The PDK used here is IHP SG13G2 with a modified .lib file: the timing, capacitance and power values were changed, while the .lef, .gds and wire RC files are unchanged. All results below are for the modified .lib, and differ from what the original PDK gives.

`src/rtl/sync_fifo_pkg.sv`:
```
// Shared constants and width helper for the parametrised synchronous FIFO.
package sync_fifo_pkg;

  localparam int unsigned FIFO_DEF_WIDTH = 8;
  localparam int unsigned FIFO_DEF_DEPTH = 8;

  // Ceiling log2; usable in parameter and port width expressions.
  function automatic int unsigned fifo_clog2(input int unsigned n);
    int unsigned r;
    r = 0;
    for (int unsigned v = n - 1; v > 0; v = v >> 1) begin
      r = r + 1;
    end
    return r;
  endfunction

endpackage

```
`src/rtl/fifo_mem.sv`:
```
// DEPTH x WIDTH storage: synchronous write port, asynchronous read port.
module fifo_mem
  import sync_fifo_pkg::*;
#(
  parameter int unsigned WIDTH = FIFO_DEF_WIDTH,
  parameter int unsigned DEPTH = FIFO_DEF_DEPTH
) (
  input  logic                          clk,
  input  logic                          we,
  input  logic [fifo_clog2(DEPTH)-1:0]  waddr,
  input  logic [WIDTH-1:0]              wdata,
  input  logic [fifo_clog2(DEPTH)-1:0]  raddr,
  output logic [WIDTH-1:0]              rdata
);

  logic [WIDTH-1:0] mem [DEPTH];

  // Contents are intentionally left unreset.
  always_ff @(posedge clk) begin
    if (we) begin
      mem[waddr] <= wdata;
    end
  end

  assign rdata = mem[raddr];

endmodule

```
`src/rtl/sync_fifo_param.sv`:
```
// Parametrised single-clock FIFO with overflow/underflow pulses.
// Define SYNC_FIFO_FWFT_EN for first-word-fall-through read mode.
module sync_fifo_param
  import sync_fifo_pkg::*;
#(
  parameter int unsigned WIDTH     = FIFO_DEF_WIDTH,
  parameter int unsigned DEPTH     = FIFO_DEF_DEPTH,
  parameter int unsigned AF_THRESH = DEPTH - 2,
  parameter int unsigned AE_THRESH = 2
) (
  input  logic                        clk,
  input  logic                        rst_n,
  input  logic                        wr_en,
  input  logic                        rd_en,
  input  logic [WIDTH-1:0]            data_in,
  output logic [WIDTH-1:0]            data_out,
  output logic                        full,
  output logic                        empty,
  output logic                        almost_full,
  output logic                        almost_empty,
  output logic [fifo_clog2(DEPTH):0]  count,
  output logic                        overflow,
  output logic                        underflow
);

  localparam int unsigned AW = fifo_clog2(DEPTH);
  localparam int unsigned CW = AW + 1;

  logic [AW-1:0]    wr_ptr;
  logic [AW-1:0]    rd_ptr;
  logic [WIDTH-1:0] rdata;
  logic             wr_acc_c;
  logic             rd_acc_c;

  // A read frees a slot on the same edge, so a full FIFO still accepts a write.
  assign rd_acc_c = rd_en && !empty;
  assign wr_acc_c = wr_en && (!full || rd_acc_c);

  fifo_mem #(
    .WIDTH (WIDTH),
    .DEPTH (DEPTH)
  ) u_mem (
    .clk   (clk),
    .we    (wr_acc_c),
    .waddr (wr_ptr),
    .wdata (data_in),
    .raddr (rd_ptr),
    .rdata (rdata)
  );

  always_ff @(posedge clk or negedge rst_n) begin
    if (!rst_n) begin
      wr_ptr    <= '0;
      rd_ptr    <= '0;
      count     <= '0;
      overflow  <= 1'b0;
      underflow <= 1'b0;
    end else begin
      if (wr_acc_c) begin
        wr_ptr <= wr_ptr + AW'(1);
      end
      if (rd_acc_c) begin
        rd_ptr <= rd_ptr + AW'(1);
      end
      case ({wr_acc_c, rd_acc_c})
        2'b10:   count <= count + CW'(1);
        2'b01:   count <= count - CW'(1);
        default: count <= count;
      endcase
      overflow  <= wr_en && !wr_acc_c;
      underflow <= rd_en && !rd_acc_c;
    end
  end

  // Flags decode the count register only; no path from the request inputs.
  assign full         = (count == CW'(DEPTH));
  assign empty        = (count == '0);
  assign almost_full  = (count >= CW'(AF_THRESH));
  assign almost_empty = (count <= CW'(AE_THRESH));

`ifdef SYNC_FIFO_FWFT_EN
  assign data_out = empty ? '0 : rdata;
`else
  always_ff @(posedge clk or negedge rst_n) begin
    if (!rst_n) begin
      data_out <= '0;
    end else if (rd_acc_c) begin
      data_out <= rdata;
    end
  end
`endif

endmodule

```
`config.mk`:
```
export PLATFORM = ihp-sg13g2
export DESIGN_NAME = sync_fifo_param
export DESIGN_NICKNAME = d
export VERILOG_FILES = /design/src/rtl/sync_fifo_pkg.sv /design/src/rtl/fifo_mem.sv /design/src/rtl/sync_fifo_param.sv
export SDC_FILE = /design/constraint.sdc
export NUM_CORES = 1
export LEC_CHECK = 0
export BUFFER_PORTS_ARGS = -buffer_cell sg13g2_buf_2
export CORE_MARGIN = 30
export CORE_UTILIZATION = 62
export CTS_CLUSTER_SIZE = 7
export DETAILED_ROUTE_END_ITERATION = 10
export LIB_FILES = /design/modified/sg13g2_stdcell_typ_1p20V_25C.lib
export PLACE_DENSITY = 0.85
export SKIP_CTS_REPAIR_TIMING = 1
export SYNTH_ARGS = -nofsm -noshare
export SYNTH_HDL_FRONTEND = slang
export SYNTH_SLANG_ARGS = --single-unit
```
`constraint.sdc`:
```
create_clock -name clk -period 3.1 [get_ports clk]
set_input_delay 0.93 -clock clk [delete_from_list [all_inputs] [get_ports clk]]
set_output_delay 0.93 -clock clk [all_outputs]
set_load 0.01 [all_outputs]
```
`ihp-sg13g2_excerpts/config.mk`:
```
# From ihp-sg13g2/config.mk (excerpt)
# A value set with ?= is a default, which the design's own settings replace.
export DONT_USE_CELLS += \
sg13g2_lgcp_1 \
sg13g2_sighold \
sg13g2_slgcp_1 \
sg13g2_dfrbp_2
export IO_PLACER_V ?= Metal2
export IO_PLACER_H ?= Metal3
export CORE_MARGIN ?= 17.5
export PLACE_DENSITY ?= 0.65
export MIN_ROUTING_LAYER    ?= Metal2
export MAX_ROUTING_LAYER    ?= Metal5
```
`ihp-sg13g2_excerpts/tech.lef`:
```
# From ihp-sg13g2/lef/sg13g2_tech.lef (excerpt)
LAYER Metal2
  TYPE ROUTING ;
  DIRECTION VERTICAL ;
  PITCH 0.48 ;
  WIDTH 0.20 ;
END Metal2
LAYER Metal3
  TYPE ROUTING ;
  DIRECTION HORIZONTAL ;
  PITCH 0.42 ;
  WIDTH 0.20 ;
END Metal3
LAYER Metal4
  TYPE ROUTING ;
  DIRECTION VERTICAL ;
  PITCH 0.48 ;
  WIDTH 0.20 ;
END Metal4
LAYER Metal5
  TYPE ROUTING ;
  DIRECTION HORIZONTAL ;
  PITCH 0.42 ;
  WIDTH 0.20 ;
END Metal5
# From ihp-sg13g2/lef/sg13g2_stdcell.lef (excerpt)
SITE CoreSite
  CLASS CORE ;
  SIZE 0.48 BY 3.78 ;
END CoreSite
```
`ihp-sg13g2_excerpts/setRC.tcl`:
```
# From ihp-sg13g2/setRC.tcl (excerpt)
# kohm/um and pF/um, for estimates until the routed wires are extracted.
set_layer_rc -layer Metal2 -resistance 2.53519E-03 -capacitance 1.69121E-04
set_layer_rc -layer Metal3 -resistance 1.54329E-03 -capacitance 1.82832E-04
set_layer_rc -layer Metal4 -resistance 6.31424E-04 -capacitance 1.66454E-04
set_layer_rc -layer Metal5 -resistance 6.84051E-04 -capacitance 8.57431E-05
set_wire_rc -signal -resistance 2.07259E-03 -capacitance 1.73072E-04
set_wire_rc -clock -resistance 2.48603E-03 -capacitance 1.44812E-04
```
`ihp-sg13g2_excerpts/modified/cells.lib`:
```
/* Modified .lib (not the original IHP SG13G2 values) */
/* An excerpt, not the whole library; the values are the modified ones that the flow read. Cells:
   for some kinds of gate, the type with the most instances after synthesis of the first run. It
   also covers part of the worst setup path after layout of the first run. Delay tables are given
   for some arcs of that path, cut to the rows and columns near its slews and loads. The other
   tables are samples, cut to their first index points. Everything else is left out. */
/* /design/modified/sg13g2_stdcell_typ_1p20V_25C.lib (modified) */
library (sg13g2_stdcell_typ_1p20V_25C) {
  delay_model : table_lookup;
  capacitive_load_unit (1,pf);
  leakage_power_unit : "1pW";
  time_unit : "1ns";
  voltage_unit : "1V";
  input_threshold_pct_fall : 50;
  input_threshold_pct_rise : 50;
  nom_voltage : 1.2;
  output_threshold_pct_fall : 50;
  output_threshold_pct_rise : 50;
  slew_lower_threshold_pct_fall : 20;
  slew_lower_threshold_pct_rise : 20;
  slew_upper_threshold_pct_fall : 80;
  slew_upper_threshold_pct_rise : 80;
  power_lut_template (POWER_7x7ds1) {
    variable_1 : input_transition_time;
    variable_2 : total_output_net_capacitance;
  }
  lu_table_template (TIMING_DELAY_7x7ds1) {
    variable_1 : input_net_transition;
    variable_2 : total_output_net_capacitance;
  }
  power_lut_template (passive_POWER_7x1ds1) {
    variable_1 : input_transition_time;
  }
  cell (sg13g2_a21oi_1) {
    area : 9.072;
    cell_leakage_power : 69.831;
    pin (Y) {
      direction : "output";
      function : "!((A1*A2)+B1)";
      timing () {
        related_pin : "A1";
        timing_sense : negative_unate;
        timing_type : combinational;
        cell_rise (TIMING_DELAY_7x7ds1) {
          index_1 ("0.0186, 0.0966, 0.174");
          index_2 ("0.001, 0.0234, 0.039");
          values ( \
            "0.0666125, 0.253758, 0.381605", \
            "0.10316, 0.29985, 0.428299", \
            "0.123166, 0.338602, 0.468685" \
          );
        }
      }
    }
    pin (A1) {
      direction : "input";
      capacitance : 0.00289336;
      rise_capacitance : 0.00286648;
      fall_capacitance : 0.00292024;
    }
    pin (A2) {
      direction : "input";
      capacitance : 0.00292751;
      rise_capacitance : 0.00297199;
      fall_capacitance : 0.00288303;
    }
    pin (B1) {
      direction : "input";
      capacitance : 0.00276316;
      rise_capacitance : 0.00283085;
      fall_capacitance : 0.00269548;
    }
  }
  cell (sg13g2_and2_1) {
    area : 9.072;
    cell_leakage_power : 121.097;
    pin (X) {
      direction : "output";
      function : "(A*B)";
      timing () {
        related_pin : "A";
        timing_sense : positive_unate;
        timing_type : combinational;
        cell_rise (TIMING_DELAY_7x7ds1) {
          index_1 ("0.0186, 0.0966");
          index_2 ("0.001, 0.0234, 0.039");
          values ( \
            "0.0808829, 0.1648, 0.218118", \
            "0.120154, 0.205259, 0.258484" \
          );
        }
      }
    }
    pin (A) {
      direction : "input";
      capacitance : 0.0021866;
      rise_capacitance : 0.00218816;
      fall_capacitance : 0.00218504;
    }
    pin (B) {
      direction : "input";
      capacitance : 0.00218106;
      rise_capacitance : 0.00222697;
      fall_capacitance : 0.00213516;
    }
  }
  cell (sg13g2_buf_1) {
    area : 7.2576;
    cell_leakage_power : 100.388;
    pin (X) {
      direction : "output";
      function : "A";
      timing () {
        related_pin : "A";
        timing_sense : positive_unate;
        timing_type : combinational;
        cell_fall (TIMING_DELAY_7x7ds1) {
          index_1 ("0.0186, 0.0966, 0.174");
          index_2 ("0.001, 0.0234, 0.039");
          values ( \
            "0.0753586, 0.154284, 0.204167", \
            "0.122238, 0.203254, 0.253232", \
            "0.150752, 0.233754, 0.283886" \
          );
        }
      }
    }
    pin (A) {
      direction : "input";
      capacitance : 0.00282924;
      rise_capacitance : 0.00286591;
      fall_capacitance : 0.00279256;
    }
  }
  cell (sg13g2_buf_2) {
    area : 9.072;
    pin (X) {
      direction : "output";
      function : "A";
      timing () {
        related_pin : "A";
        timing_sense : positive_unate;
        timing_type : combinational;
        cell_rise (TIMING_DELAY_7x7ds1) {
          index_1 ("0.3294, 0.6408");
          index_2 ("0.001, 0.0468");
          values ( \
            "0.218493, 0.328495", \
            "0.28734, 0.411481" \
          );
        }
      }
    }
    pin (A) {
      direction : "input";
      capacitance : 0.00327407;
      rise_capacitance : 0.00332875;
      fall_capacitance : 0.0032194;
    }
  }
  cell (sg13g2_dfrbpq_1) {
    area : 48.9888;
    cell_leakage_power : 245.048;
    pin (Q) {
      direction : "output";
      function : "IQ";
      timing () {
        related_pin : "CLK";
        timing_sense : non_unate;
        timing_type : rising_edge;
        cell_fall (TIMING_DELAY_7x7ds1) {
          index_1 ("0.0186, 0.0966");
          index_2 ("0.001, 0.0234, 0.039");
          values ( \
            "0.191313, 0.259306, 0.302226", \
            "0.237949, 0.306098, 0.349188" \
          );
        }
      }
    }
    pin (CLK) {
      direction : "input";
      capacitance : 0.00354519;
      rise_capacitance : 0.00380077;
      fall_capacitance : 0.00324701;
      internal_power () {
        rise_power (passive_POWER_7x1ds1) {
          index_1 ("0.0186, 0.0966");
          values ( \
            "0.0183377, 0.0176964" \
          );
        }
      }
    }
    pin (D) {
      direction : "input";
      capacitance : 0.00181711;
      rise_capacitance : 0.0018042;
      fall_capacitance : 0.00183004;
    }
    pin (RESET_B) {
      direction : "input";
      capacitance : 0.00651092;
      rise_capacitance : 0.00652364;
      fall_capacitance : 0.00650033;
    }
    ff (IQ,IQN) {
      clear : "RESET_B'";
      clocked_on : "CLK";
      next_state : "D";
    }
  }
  cell (sg13g2_inv_1) {
    area : 5.4432;
    cell_leakage_power : 65.5233;
    pin (Y) {
      direction : "output";
      function : "!(A)";
      timing () {
        related_pin : "A";
        timing_sense : negative_unate;
        timing_type : combinational;
        cell_rise (TIMING_DELAY_7x7ds1) {
          index_1 ("0.0186, 0.0966");
          index_2 ("0.001, 0.0234");
          values ( \
            "0.0199478, 0.08235", \
            "0.0386384, 0.123558" \
          );
        }
      }
    }
    pin (A) {
      direction : "input";
      capacitance : 0.00372769;
      rise_capacitance : 0.00379496;
      fall_capacitance : 0.00366042;
    }
  }
  cell (sg13g2_mux2_1) {
    area : 18.144;
    cell_leakage_power : 179.827;
    pin (X) {
      direction : "output";
      function : "(!S*A0)+(S*A1)";
      timing () {
        related_pin : "A0";
        timing_sense : positive_unate;
        timing_type : combinational;
        cell_rise (TIMING_DELAY_7x7ds1) {
          index_1 ("0.0186, 0.0966");
          index_2 ("0.001, 0.0234, 0.039");
          values ( \
            "0.0878716, 0.166418, 0.21579", \
            "0.127371, 0.206288, 0.255768" \
          );
        }
      }
      internal_power () {
        related_pin : "S";
        rise_power (POWER_7x7ds1) {
          index_1 ("0.0186, 0.0966, 0.174");
          index_2 ("0.001, 0.0234");
          values ( \
            "0.0131613, 0.0137132", \
            "0.0130289, 0.0135528", \
            "0.0129836, 0.0134049" \
          );
        }
      }
    }
    pin (A0) {
      direction : "input";
      capacitance : 0.00364252;
      rise_capacitance : 0.00369814;
      fall_capacitance : 0.00358688;
    }
    pin (A1) {
      direction : "input";
      capacitance : 0.00377884;
      rise_capacitance : 0.00383424;
      fall_capacitance : 0.00372344;
    }
    pin (S) {
      direction : "input";
      capacitance : 0.00661591;
      rise_capacitance : 0.00667653;
      fall_capacitance : 0.00655528;
    }
  }
  cell (sg13g2_nand2b_1) {
    area : 9.072;
    cell_leakage_power : 100.322;
    pin (Y) {
      direction : "output";
      function : "!(!A_N*B)";
      timing () {
        related_pin : "A_N";
        timing_sense : positive_unate;
        timing_type : combinational;
        cell_rise (TIMING_DELAY_7x7ds1) {
          index_1 ("0.0186, 0.0966, 0.174");
          index_2 ("0.001, 0.0234");
          values ( \
            "0.0968872, 0.218667", \
            "0.15892, 0.281762", \
            "0.198044, 0.322009" \
          );
        }
      }
    }
    pin (A_N) {
      direction : "input";
      capacitance : 0.00260093;
      rise_capacitance : 0.00263564;
      fall_capacitance : 0.00256622;
    }
    pin (B) {
      direction : "input";
      capacitance : 0.00350943;
      rise_capacitance : 0.0036467;
      fall_capacitance : 0.00337217;
    }
  }
  cell (sg13g2_nor2_1) {
    area : 7.2576;
    cell_leakage_power : 48.9249;
    pin (Y) {
      direction : "output";
      function : "!(A+B)";
    }
    pin (A) {
      direction : "input";
      capacitance : 0.00270621;
      rise_capacitance : 0.00268084;
      fall_capacitance : 0.00273157;
    }
    pin (B) {
      direction : "input";
      capacitance : 0.00259796;
      rise_capacitance : 0.00266357;
      fall_capacitance : 0.00253235;
    }
  }
  cell (sg13g2_nor4_2) {
    area : 21.7728;
    pin (Y) {
      direction : "output";
      function : "!(A+B+C+D)";
      timing () {
        related_pin : "B";
        timing_sense : negative_unate;
        timing_type : combinational;
        cell_rise (TIMING_DELAY_7x7ds1) {
          index_1 ("0.0966, 0.174");
          index_2 ("0.001, 0.0468, 0.078");
          values ( \
            "0.246414, 0.762788, 1.10852", \
            "0.277291, 0.802496, 1.14896" \
          );
        }
      }
    }
    pin (A) {
      direction : "input";
      capacitance : 0.0051254;
      rise_capacitance : 0.00506619;
      fall_capacitance : 0.00518461;
    }
    pin (B) {
      direction : "input";
      capacitance : 0.00508827;
      rise_capacitance : 0.00507283;
      fall_capacitance : 0.00510371;
    }
    pin (C) {
      direction : "input";
      capacitance : 0.00504813;
      rise_capacitance : 0.00507313;
      fall_capacitance : 0.00502313;
    }
    pin (D) {
      direction : "input";
      capacitance : 0.00492523;
      rise_capacitance : 0.00508963;
      fall_capacitance : 0.00476084;
    }
  }
  cell (sg13g2_o21ai_1) {
    area : 9.072;
    cell_leakage_power : 98.7792;
    pin (Y) {
      direction : "output";
      function : "!((A1+A2)*B1)";
      timing () {
        related_pin : "A1";
        timing_sense : negative_unate;
        timing_type : combinational;
        cell_rise (TIMING_DELAY_7x7ds1) {
          index_1 ("0.0186, 0.0966");
          index_2 ("0.001, 0.0234");
          values ( \
            "0.0935781, 0.313078", \
            "0.133488, 0.358445" \
          );
        }
      }
      internal_power () {
        related_pin : "B1";
        rise_power (POWER_7x7ds1) {
          index_1 ("0.0186, 0.0966");
          index_2 ("0.001, 0.0234, 0.039");
          values ( \
            "0.00276182, 0.00359934, 0.00358691", \
            "0.00251171, 0.00321443, 0.00327798" \
          );
        }
      }
    }
    pin (A1) {
      direction : "input";
      capacitance : 0.00313554;
      rise_capacitance : 0.00322169;
      fall_capacitance : 0.0030494;
    }
    pin (A2) {
      direction : "input";
      capacitance : 0.00310676;
      rise_capacitance : 0.00328061;
      fall_capacitance : 0.0029329;
    }
    pin (B1) {
      direction : "input";
      capacitance : 0.00298496;
      rise_capacitance : 0.00306865;
      fall_capacitance : 0.00290127;
    }
  }
  cell (sg13g2_or2_1) {
    area : 9.072;
    cell_leakage_power : 57.4475;
    pin (X) {
      direction : "output";
      function : "(A+B)";
      timing () {
        related_pin : "A";
        timing_sense : positive_unate;
        timing_type : combinational;
        cell_rise (TIMING_DELAY_7x7ds1) {
          index_1 ("0.0186, 0.0966, 0.174");
          index_2 ("0.001, 0.0234, 0.039");
          values ( \
            "0.0817317, 0.177394, 0.240372", \
            "0.135619, 0.232041, 0.295095", \
            "0.170371, 0.268053, 0.331048" \
          );
        }
      }
    }
    pin (A) {
      direction : "input";
      capacitance : 0.00259219;
      rise_capacitance : 0.00258227;
      fall_capacitance : 0.0026021;
    }
    pin (B) {
      direction : "input";
      capacitance : 0.00241198;
      rise_capacitance : 0.00246641;
      fall_capacitance : 0.00235753;
    }
  }
  cell (sg13g2_tiehi) {
    area : 7.2576;
    cell_leakage_power : 34.259;
    pin (L_HI) {
      direction : "output";
      function : "1";
    }
  }
  cell (sg13g2_xnor2_1) {
    area : 14.5152;
    cell_leakage_power : 101.279;
    pin (Y) {
      direction : "output";
      function : "!(A^B)";
      timing () {
        related_pin : "A";
        timing_sense : non_unate;
        timing_type : combinational;
        cell_rise (TIMING_DELAY_7x7ds1) {
          index_1 ("0.0186, 0.0966");
          index_2 ("0.001, 0.0234");
          values ( \
            "0.0799623, 0.27403", \
            "0.120449, 0.321317" \
          );
        }
      }
    }
    pin (A) {
      direction : "input";
      capacitance : 0.00607153;
      rise_capacitance : 0.00610738;
      fall_capacitance : 0.00603569;
    }
    pin (B) {
      direction : "input";
      capacitance : 0.00549537;
      rise_capacitance : 0.00551838;
      fall_capacitance : 0.00547237;
    }
  }
}
```
Results with the modified .lib:
# Word level (Yosys, flattened, before mapping)
# Memories as Yosys holds them, arrays and structs flattened. A register that Yosys moved wholly into a read port is not among the register bits.
# Index checks and enable logic that the tools add are counted.
[totals] ff_bits=12 ramBits=64 input_bits=12 output_inout_bits=18 wordCells=30 n_memories=1
[mem_list] name="u_mem.mem" depth=8 word_bits=8 rd=1 rd_clocked_by_memory_dff=1 wr=1 line="fifo_mem.sv:16" text="logic [WIDTH-1:0] mem [DEPTH];"
[classes] n_addsub=4 n_lt_le_gt_ge=2 eq_ne=3 muxes=3 n_reduce_logical=12
[op_table] op="4-bit one-hot mux with 2 select lines" count=1
[op_table] op="3-bit by 1-bit adder with 3-bit output, second input constant" count=2
[op_table] op="1-bit logical NOT" count=5
[op_table] op="4-bit by 1-bit adder with 4-bit output, second input constant" count=1
[op_table] op="4-bit equality test, second input constant" count=1
[op_table] op="4-bit by 3-bit >= comparator with 1-bit output, second input constant" count=1
[op_table] op="4-bit by 2-bit <= comparator with 1-bit output, second input constant" count=1
[op_table] op="1-bit logical AND" count=4
[op_table] op="4-bit logical NOT" count=1
[op_table] op="4-bit by 1-bit subtractor with 4-bit output, second input constant" count=1
[op_table] op="2-bit by 1-bit equality test with 1-bit output, second input constant" count=1
[op_table] op="2-bit equality test, second input constant" count=1
[op_table] op="1-bit two-way mux" count=2
[op_table] op="2-bit nonzero test" count=1
[op_table] op="1-bit logical OR" count=1

# Logic depth before layout (Yosys ltp)
# Gate-level depths: netlist of the first run.
[depth] word_depth=7 depth_mapped=7 ltp_nobuf=4

# Cells and area by module
# A second synthesis of the first run with hierarchy kept.
[unflattened] hier_cells=269 area_unflattened_um2=7181.3
[modules_own_cells] mod="fifo_mem" instances=1 cells_each=180 area_per_inst_um2=5370.6 seq_area_each_um2=3135.3
[modules_own_cells] mod="sync_fifo_param" instances=1 cells_each=89 area_per_inst_um2=1810.7 seq_area_each_um2=979.8

# Worst setup path before layout of the first run
# OpenSTA, ideal clock, no wires.
[synth_path] path_type="input -> register" startpoint="in rd_en" endpoint="mem u_mem.mem[6][0] (netlist name)" setup_time_ps=153 arrival_time_ps=1989 required_ps=2947 slack_ps=958 path_stages=6 path_buffers=2 cell_sequence="inv_1 > nand3_1 > buf_4 > nand4_1 > buf_4 > mux2_1"
[synth_between] elab_chain_cells=5
[synth_rtl] item="start, declared" line="sync_fifo_param.sv:14" text="input logic rd_en,"
[synth_rtl] item="1-bit logical AND" line="sync_fifo_param.sv:36" text="assign rd_acc_c = rd_en && !empty;"
[synth_rtl] item="1-bit logical OR" line="sync_fifo_param.sv:37" text="assign wr_acc_c = wr_en && (!full || rd_acc_c);"
[synth_rtl] item="1-bit logical AND" line="sync_fifo_param.sv:37"
[synth_rtl] item="1-bit two-way mux" line="fifo_mem.sv:20" text="if (we) begin"
[synth_rtl] item="1-bit two-way mux (implied by the code)" line="fifo_mem.sv:21" text="mem[waddr] <= wdata;"
[synth_rtl] item="end, declared" line="fifo_mem.sv:16"
# No other way between the ends.

# Final worst setup path of the first run
[layout_path] startpoint="reg count[1]" endpoint="out empty"
[layout_between] elab_chain_cells=1
[layout_rtl] item="start, declared" line="sync_fifo_param.sv:21" text="output logic [fifo_clog2(DEPTH):0] count,"
[layout_rtl] item="start signal, assigned" line="sync_fifo_param.sv:66" text="2'b10: count <= count + CW'(1);"
[layout_rtl] item="start signal, assigned" line="sync_fifo_param.sv:67" text="2'b01: count <= count - CW'(1);"
[layout_rtl] item="start signal, assigned" line="sync_fifo_param.sv:68" text="default: count <= count;"
[layout_rtl] item="4-bit logical NOT" line="sync_fifo_param.sv:77" text="assign empty = (count == '0);"
[layout_rtl] item="end, declared" line="sync_fifo_param.sv:18" text="output logic empty,"
# No other way between the ends.

# Cells and area after synthesis of the first run, for the excerpt's cell types
[synth_cells_by_type] cell_type="dfrbpq_1" count=84 area_um2=4115.1
[synth_cells_by_type] cell_type="mux2_1" count=64 area_um2=1161.2
[synth_cells_by_type] cell_type="o21ai_1" count=43 area_um2=390.1
[synth_cells_by_type] cell_type="nand2b_1" count=33 area_um2=299.4
[synth_cells_by_type] cell_type="buf_1" count=10 area_um2=72.6
[synth_cells_by_type] cell_type="xnor2_1" count=6 area_um2=87.1
[synth_cells_by_type] cell_type="and2_1" count=6 area_um2=54.4
[synth_cells_by_type] cell_type="nor2_1" count=5 area_um2=36.3
[synth_cells_by_type] cell_type="buf_2" count=4 area_um2=36.3
[synth_cells_by_type] cell_type="inv_1" count=4 area_um2=21.8
[synth_cells_by_type] cell_type="a21oi_1" count=3 area_um2=27.2
[synth_cells_by_type] cell_type="nor4_2" count=1 area_um2=21.8
[synth_cells_by_type] cell_type="or2_1" count=1 area_um2=9.1
[synth_cells_by_type] cell_type="tiehi" count=1 area_um2=7.3
[synth_cells_by_type] cell_type="types not in the excerpt (17)" count=60 area_um2=870.8
[synth_cells_by_type] cell_type="all cells" count=325 area_um2=7210.4

# Slew, load and delay along the final worst setup path of the first run
# Extracted parasitics: loads include the wires, and delays are computed at the effective capacitance, not at the whole load.
[layout_path_start] path_type="register -> output" launch_clk_at_ns=0.5596
[layout_path_arcs] cell_type="dfrbpq_1" pins="CLK->Q" edges="rise->fall" input_wire_delay_ns=0.0000 in_slew_ns=0.0586 fanout=4 output_load_pF=0.0171 cell_delay_ns=0.2641
[layout_path_arcs] cell_type="buf_1" pins="A->X" edges="fall->fall" input_wire_delay_ns=0.0001 in_slew_ns=0.0749 fanout=7 output_load_pF=0.0341 cell_delay_ns=0.2235
[layout_path_arcs] cell_type="nor4_2" pins="B->Y" edges="fall->rise" input_wire_delay_ns=0.0002 in_slew_ns=0.1587 fanout=4 output_load_pF=0.0172 cell_delay_ns=0.4557
[layout_path_arcs] cell_type="buf_2" pins="A->X" edges="rise->rise" input_wire_delay_ns=0.0000 in_slew_ns=0.3937 fanout=1 output_load_pF=0.0138 cell_delay_ns=0.2643
[layout_path_end] arrival_time_ns=1.7679 required_ns=2.1700 slack_ns=0.4021

Results with the modified .lib:
==> results of run 1 <==
[layer usage]
layer,GRT usage,part of all wire,vias up
Metal5,0,0,-
Metal4,0,0.016,0
Metal3,0.08922,0.43,36
Metal2,0.1424,0.55,1190
Metal1,-,-,1405
[cell usage after synthesis, drive strengths merged]
library cell / number
nor3: 2
xnor2: 6
or2: 1
nand3: 7
and2: 6
inv: 4
buf: 24
nand3b: 1
tiehi: 1
dfrbpq: 84
o21ai: 43
and3: 1
nor2: 6
xor2: 1
mux4: 8
and4: 1
nand2b: 33
nor2b: 4
mux2: 64
nand2: 12
a22oi: 2
a21o: 1
a221oi: 1
nand4: 8
nor4: 1
a21oi: 3
[state kept, by name (all words and copies together), names as in the netlist]
name	flops
overflow	1
rd_ptr	3
data_out	8
u_mem.mem	64
wr_ptr	3
underflow	1
count	4
[area by class of cell]
cell class,instances,area share
sequential,84,0.4919
multi-input combinational,212,0.3351
timing repair buffer,61,0.06029
tie,64,0.05552
clock buffer,17,0.04684
clock inverter,12,0.007807
inverter,4,0.002602
[metrics by stage]
stage	area [um^2]	std cells
floorplan	7668	388
global placement	7909	425
detailed placement	7909	425
CTS	8366	454
global route	8366	454
finish	8366	454
[power groups by stage]
stage | registers [uW] | clock network (uW) | logic [uW]
CTS | 3860 | 1130 | 1560
floorplan | 3820 | 0 | 1300
detailed placement | 3900 | 0 | 1550
finish | 3860 | 1120 | 1550
global route | 3890 | 1170 | 1660
global placement | 3880 | 0 | 1520
[critical path: stages (launching register included)]
cell and delay [ns]:
dfrbpq_1 0.26, buf_1 0.22, nor4_2 0.46, buf_2 0.26
[how the worst min path moves through the flow]
stage	cells past startpoint	to	slack, ns
floorplan	1	u_mem.mem[7][0]$_DFFE_PP_	0.37
global placement	1	u_mem.mem[1][1]$_DFFE_PP_	0.38
detailed placement	1	u_mem.mem[5][7]$_DFFE_PP_	0.38
CTS	1	u_mem.mem[7][1]$_DFFE_PP_	0.40
global route	1	u_mem.mem[5][7]$_DFFE_PP_	0.41
finish	1	u_mem.mem[7][1]$_DFFE_PP_	0.40
[kinds of logic (layout without fill, tap and decap cells)]
family / count (synthesis) / after routing
and+or+nand+nor: 83 / 83
xor gates and xnor gates: 7 / 7
other: 1 / 64
muxes: 72 / 72
DFF: 84 / 84
AOI/OAI and AO/OA: 50 / 50
buffers and inverters: 28 / 94
==> qor.yml, run 1 <==
layout:
  drive_above_1_share: 0.1211
  register_area_um2: 4115
  multi_input_area_um2: 2803
  final_nets: 456
  antenna_cells: 0
  layout_commonest_cell: "dfrbpq_1"
  area_growth_pct: 16.03
  final_util: 0.7352
  final_cell_mix: "dfrbpq_1 (84), mux2_1 (64), tiehi (64)"
  num-fill-cells: 484
clocking:
  cts_max_level: 4
  cts_tree: "done"
  cts_buffers: 17
  clock-sinks: 84
  cts-root-buf: "buf_4"
  clockBufferDepth: 2
  clkTransAtPathRegs_ns: 0.06
  insertion_delay_ns: 0.56
routing:
  vias: 2631
  via_per_inst: 5.795
  wl_metal3_um: 4974
  drt_wl_total_um: 11580
  wire_per_inst_um: 25.50
  ant_nets: 0
  post-route-drc-count: 0
  wl_metal2_um: 6418
  wl_metal4_um: 182
  dr.pass1.iters: 4
  drt_iter0_markers: 205
logic_synthesis:
  syn_inst: 325
  avgSynthCellArea_um2: 22.19
  netlist_area_um2: 7210
  ys_types: 31
  synth-seq-area-share: 0.5707
  synth_mux_area_frac: 0.2033
  yosysTopAreaCellShare: 0.5707
  ys_warn_count: 1
  synth-xor-area-share: 0.01409
  synth_compound_area_frac: 0.06466
  synthSimpleGateAreaFrac: 0.1067
  post-synth-top-area-cell: "dfrbpq_1"
  synth_comb_area_leader: "multiplexers"
  ys_ff_latch: 84
  synthTopCellsByArea: "dfrbpq_1 (57%), mux2_1 (16%), o21ai_1 (5.4%), mux4_1 (4.2%), nand2b_1 (4.2%)"
worst_setup_path:
  end_kind: "output pin"
  reg2reg_setup_slack_ns: 0.72
  cp_max_fo: 7
  reg2reg_depth: 7
  setup.worst_path.end: "empty"
  r2r_start: "count[1]$_DFFE_PN0P_"
  crit_type: "reg2out"
  worstPathArrival_ns: 1.77
  required_ns: 2.17
  r2r-end: "data_out[7]$_DFFE_PN0P_"
  crit_start: "count[1]$_DFFE_PN0P_"
  start_kind: "flop"
min_path:
  hold_path.class: "reg2reg"
  hold_path_startpoint: "u_mem.mem[7][1]$_DFFE_PP_"
die:
  die_w_um: 167.8
  n_tap_cell: 0
  initial_core_util: 0.6336
  die_area_um2: 28170
  coreArea_um2: 11380
  io_pins: 30
  chipHeight_um: 167.8
  rows: 28
timing:
  slew_viol_final: 0
  period_needed_ns: 2.698
  fin_crit_sh: 0.8703
  hold_ws_ns: 0.3998
  fin_worst_skew_ns: 0.004348
  rsz0062_at_grt: "no"
  final-hold-violation-count: 0
  tightest_slew_ns: 0.5660
  drv_fanout: 1
  relSlewSlack: 0.7743
  fmax_mhz: 370.7
  setup_viol: 0
  fin_ws_ns: 0.4021
  tns_ns: 0
pwr:
  ir_drop_mv: 7.018
  p_per_area_nw_per_um2: 779.8
  power_uw: 6524
  switchingPower_uw: 1088
  seqPwrFrac: 0.591
  combPwrFrac: 0.238
  pwr-share-clk: 0.171
  intPower_uw: 5436
  p_leak_uw: 0.1512
  p_sw_frac: 0.1667
global_routing:
  gr-usage-all-layers: 0.05645
  grt_pass1_vias: 2704
  grt_max_degree: 17
  antenna_found_initial: 0
  grt-ovfl-total: 0
  grt_pass1_wl_um: 17850
placed_design:
  portBuffers: 29
  dp_slack_ns: 0.2882
  globalplace.congestion: 0.4987
  place_hpwl_um: 8441
outcome:
  violations: "max-fanout violations"
  status: "complete, but fails checks"
run:
  max_cap_viol_count: 0
(Power assumes the default switching activity.)
==> run 2: changes to the inputs <==
CORE_MARGIN = not set   (was 30)
Results with the modified .lib:
==> run 2 against run 1 <==
Compared with the run above: critical path type unchanged; combinational power up 3%; the run still ends with max-fanout violations unresolved; power rose by 0.77%; sequential power about the same.
==> qor.yml, run 2 (synthesis results as in run 1) <==
outcome:
  status: "complete, but fails checks"
  violations: "max-fanout violations"
global_routing:
  grt-ovfl-total: 0
  grt_pass1_wl_um: 18890
  grt_max_degree: 17
  antenna_found_initial: 0
  grt_pass1_vias: 2844
  gr-usage-all-layers: 0.08357
clocking:
  clkTransAtPathRegs_ns: 0.06
  clock-sinks: 84
  cts-root-buf: "buf_4"
  cts_tree: "done"
  insertion_delay_ns: 0.56
  cts_max_level: 4
  clockBufferDepth: 2
  cts_buffers: 17
layout:
  regMostFlops: "u_mem.mem"
  final_area_um2: 8406
  largestRegisters: "u_mem.mem: 64 flops, data_out: 8 flops, count: 4 flops"
  area_growth_pct: 16.58
  final_cell_mix: "dfrbpq_1 (84), mux2_1 (64), tiehi (64)"
  num-fill-cells: 470
  drive_above_1_share: 0.1152
  antenna_cells: 0
  final_nets: 462
  largest_register_ffs: 64
  layout_commonest_cell: "dfrbpq_1"
pwr:
  p_leak_uw: 0.1522
  power_uw: 6575
  ir_drop_mv: 7.809
  p_per_area_nw_per_um2: 782.1
timing:
  rsz0062_at_grt: "no"
  tns_ns: 0
  final-hold-violation-count: 0
  slew_viol_final: 0
  fin_crit_sh: 0.8750
  tightest_slew_ns: 0.4898
  setup_viol: 0
  fmax_mhz: 368.7
  drv_fanout: 1
  relSlewSlack: 0.8047
  period_needed_ns: 2.713
  hold_ws_ns: 0.4012
  fin_worst_skew_ns: 0.006711
routing:
  ant_nets: 0
  drt_wl_total_um: 11740
  drt_iter0_markers: 188
  wl_metal3_um: 5117
  wl_metal4_um: 410
  wire_per_inst_um: 25.53
  via_per_inst: 5.913
  post-route-drc-count: 0
  vias: 2720
  wl_metal2_um: 6213
  dr.pass1.iters: 4
placed_design:
  postPlaceCellArea_um2: 7949
  globalplace.congestion: 0.4563
  portBuffers: 29
  place_hpwl_um: 8527
die:
  die_w_um: 142.8
  chipHeight_um: 142.8
  io_pins: 30
  rows: 28
  die_area_um2: 20400
  n_tap_cell: 0
  coreArea_um2: 11380
  initial_core_util: 0.6336
worst_setup_path:
  start_kind: "flop"
  required_ns: 2.17
  worstPathArrival_ns: 1.78
  crit_type: "reg2out"
  end_kind: "output pin"
  reg2reg_depth: 7
  cp_max_fo: 6
min_path:
  hold_path.class: "reg2reg"
  min_path_cells: 1
run:
  max_cap_viol_count: 0
==> run 2: cell types whose count changed in the layout (fill, tap and decap cells not counted) <==
cell	change
buf_1	+8
buf_2	-2
==> run 2: cell type report <==
type                            count  area (um^2)  share of cell area
Inverter                            4        21.77            0.002590
Multi-Input combinational cell    212         2803              0.3335
Timing Repair Buffer               67        544.3             0.06475
Clock buffer                       17        391.9             0.04662
Clock inverter                     12        65.32            0.007770
Sequential cell                    84         4115              0.4895
Tie cell                           64        464.5             0.05526
==> run 2: layer usage <==
layer / global-route usage / vias to the layer above / share of wire
Metal2: 0.2098 / 1238 / 0.53
Metal5: 0 / - / 0
Metal4: 0.004561 / 0 / 0.035
Metal3: 0.1295 / 65 / 0.44
Metal1: - / 1417 / -
==> run 2: stage by stage <==
stage	worst slack, ns	instances	utilization
finish	0.3874	460	0.7387
floorplan	0.9578	388	-
global placement	0.3920	431	0.6985
detailed placement	0.3329	431	0.6985
global route	0.2021	460	0.7387
CTS	0.3492	460	0.7387
==> run 2: final timing paths <==
check	start	to	slack (ns)
worst max-delay path	count[0]$_DFFE_PN0P_	empty	0.39
worst min-delay path	u_mem.mem[3][5]$_DFFE_PP_	u_mem.mem[3][5]$_DFFE_PP_	0.40
worst max register to register	count[0]$_DFFE_PN0P_	u_mem.mem[3][6]$_DFFE_PP_	0.72
worst min register to register	u_mem.mem[3][5]$_DFFE_PP_	u_mem.mem[3][5]$_DFFE_PP_	0.40
max in group asynchronous	rst_n	data_out[1]$_DFFE_PN0P_	1.90
min in group asynchronous	rst_n	count[3]$_DFFE_PN0P_	0.71
==> run 2: critical path, stage by stage (launching register included) <==
cell and delay (ns):
dfrbpq_1 0.28, buf_1 0.21, nor4_2 0.47, buf_2 0.26
==> run 2: power by group <==
group          switching [uW]  internal [uW]  total, uW
logic                     548           1050       1600
registers                 247           3610       3860
clock network             335            782       1120
total                    1130           5440       6570
==> run 3: changes to the inputs <==
MAX_ROUTING_LAYER = Metal4   (was not set)
Results with the modified .lib:
==> run 3 against run 2 <==
Compared with the run above: the flow still finishes with violations (max-fanout violations); sequential cell count unchanged; sequential share of layout area is the same; clock skew increased by 0.00059 ns; count of clock-buffer cells in the layout is the same; die area unchanged; sequential power about the same; via count shrank 0.81%; cell count is the same; fmax down 0.27%; core utilization stayed put; critical path depth unchanged; non-clock buffer count did not move; largest cell class unchanged; highest routed layer unchanged.
==> qor.yml, run 3 (synthesis results as in run 1) <==
worst_setup_path:
  worstPathArrival_ns: 1.79
  start_kind: "flop"
  slowest_delay_ns: 0.47
  required_ns: 2.17
  crit_start: "count[0]$_DFFE_PN0P_"
  crit_chain: "buf_1, nor4_2, buf_2"
  crit_type: "reg2out"
  crit_slowest_cell: "nor4_2"
  cp_max_fo: 6
  r2r_start: "count[0]$_DFFE_PN0P_"
  end_kind: "output pin"
die:
  n_tap_cell: 0
  die_area_um2: 20400
  chipHeight_um: 142.8
  coreArea_um2: 11380
  rows: 28
  io_pins: 30
  initial_core_util: 0.6336
  die_w_um: 142.8
layout:
  num-fill-cells: 470
  largestRegisters: "u_mem.mem: 64 flops, data_out: 8 flops, count: 4 flops"
  final_nets: 462
  drive_above_1_share: 0.1152
  antenna_cells: 0
  final_cell_mix: "dfrbpq_1 (84), mux2_1 (64), tiehi (64)"
  area_growth_pct: 16.58
  regMostFlops: "u_mem.mem"
  largest_register_ffs: 64
  multi_input_area_um2: 2803
  layout_commonest_cell: "dfrbpq_1"
  instances_no_fill: 460
  register_area_um2: 4115
timing:
  fin_crit_sh: 0.8774
  period_needed_ns: 2.720
  drv_fanout: 1
  tns_ns: 0
  fmax_mhz: 367.7
  final-hold-violation-count: 0
  fin_worst_skew_ns: 0.007302
  slew_viol_final: 0
  relSlewSlack: 0.8082
  setup_viol: 0
  rsz0062_at_grt: "no"
  tightest_slew_ns: 0.4810
outcome:
  violations: "max-fanout violations"
  status: "complete, but fails checks"
placed_design:
  portBuffers: 29
  place_hpwl_um: 8527
  globalplace.congestion: 0.5597
  dp_cells: 431
pwr:
  p_leak_uw: 0.1522
  p_per_area_nw_per_um2: 782.3
  ir_drop_mv: 7.810
clocking:
  clock-sinks: 84
  cts-root-buf: "buf_4"
  cts_max_level: 4
  cts_buffers: 17
  clkTransAtPathRegs_ns: 0.06
  cts_tree: "done"
  clockBufferDepth: 2
  insertion_delay_ns: 0.56
routing:
  ant_nets: 0
  vias: 2698
  drt_iter0_markers: 168
  wire_per_inst_um: 25.52
  drt_wl_total_um: 11740
  dr.pass1.iters: 4
  post-route-drc-count: 0
  via_per_inst: 5.865
global_routing:
  gr-usage-all-layers: 0.1168
  grt_max_degree: 17
  grt-ovfl-total: 0
  grt_pass1_wl_um: 19070
  antenna_found_initial: 0
  grt_pass1_vias: 2838
min_path:
  hold_path.class: "reg2reg"
  hold_path_startpoint: "u_mem.mem[3][5]$_DFFE_PP_"
run:
  max_cap_viol_count: 0
run 3: cell counts in the layout (fill, tap and decap cells not counted):
Identical to the previous run, type by type.
run 3: report_power, final:
part           switching, uW  internal (uW)
Clock                    336            782
Sequential               247           3610
Combinational            549           1050
Total                   1130           5440
run 3: critical path: cells and delay by family, from the launching register on:
kind / cells / cell delay, ns
buffers and inverters: 2 / 0.48
flip-flops: 1 / 0.28
AND/OR/NAND/NOR: 1 / 0.47
run 3: cell type report:
class,count,area share
inverters,4,0.002590
flip-flops and latches,84,0.4895
clock inverters,12,0.007770
repair buffers,67,0.06475
tie cells,64,0.05526
clock buffers,17,0.04662
multi-input cells,212,0.3335
run 3: final timing paths:
| kind | end | slack, ns | cells after the start |
|---|---|---|---|
| min in group asynchronous | count[3]$_DFFE_PN0P_ | 0.70 | 1 |
| max in group asynchronous | data_out[1]$_DFFE_PN0P_ | 1.90 | 2 |
| hold reg to reg | u_mem.mem[3][5]$_DFFE_PP_ | 0.40 | 1 |
| setup / recovery | empty | 0.38 | 3 |
| hold / removal | u_mem.mem[3][5]$_DFFE_PP_ | 0.40 | 1 |
| setup reg to reg | u_mem.mem[3][6]$_DFFE_PP_ | 0.72 | 7 |
run 3: stage by stage:
step / utilization / hold WS (ns) / setup WS, ns / area [um^2] / power (uW)
after global placement: 0.6985 / 0.3816 / 0.3920 / 7949 / 5425
after CTS: 0.7387 / 0.4039 / 0.3492 / 8406 / 6588
after global routing: 0.7387 / 0.4155 / 0.1993 / 8406 / 6795
after floorplan: - / 0.3686 / 0.9578 / 7668 / 5116
final: 0.7387 / 0.4003 / 0.3801 / 8406 / 6576
after detailed placement: 0.6985 / 0.3821 / 0.3329 / 7949 / 5485
run 3: per-layer routing:
layer / track usage / up-vias / wire length [um]
Metal1: - / 1415 / -
Metal2: 0.2148 / 1221 / 6220
Metal3: 0.1277 / 62 / 5095
Metal4: 0.004561 / 0 / 422
Metal5: - / - / 0
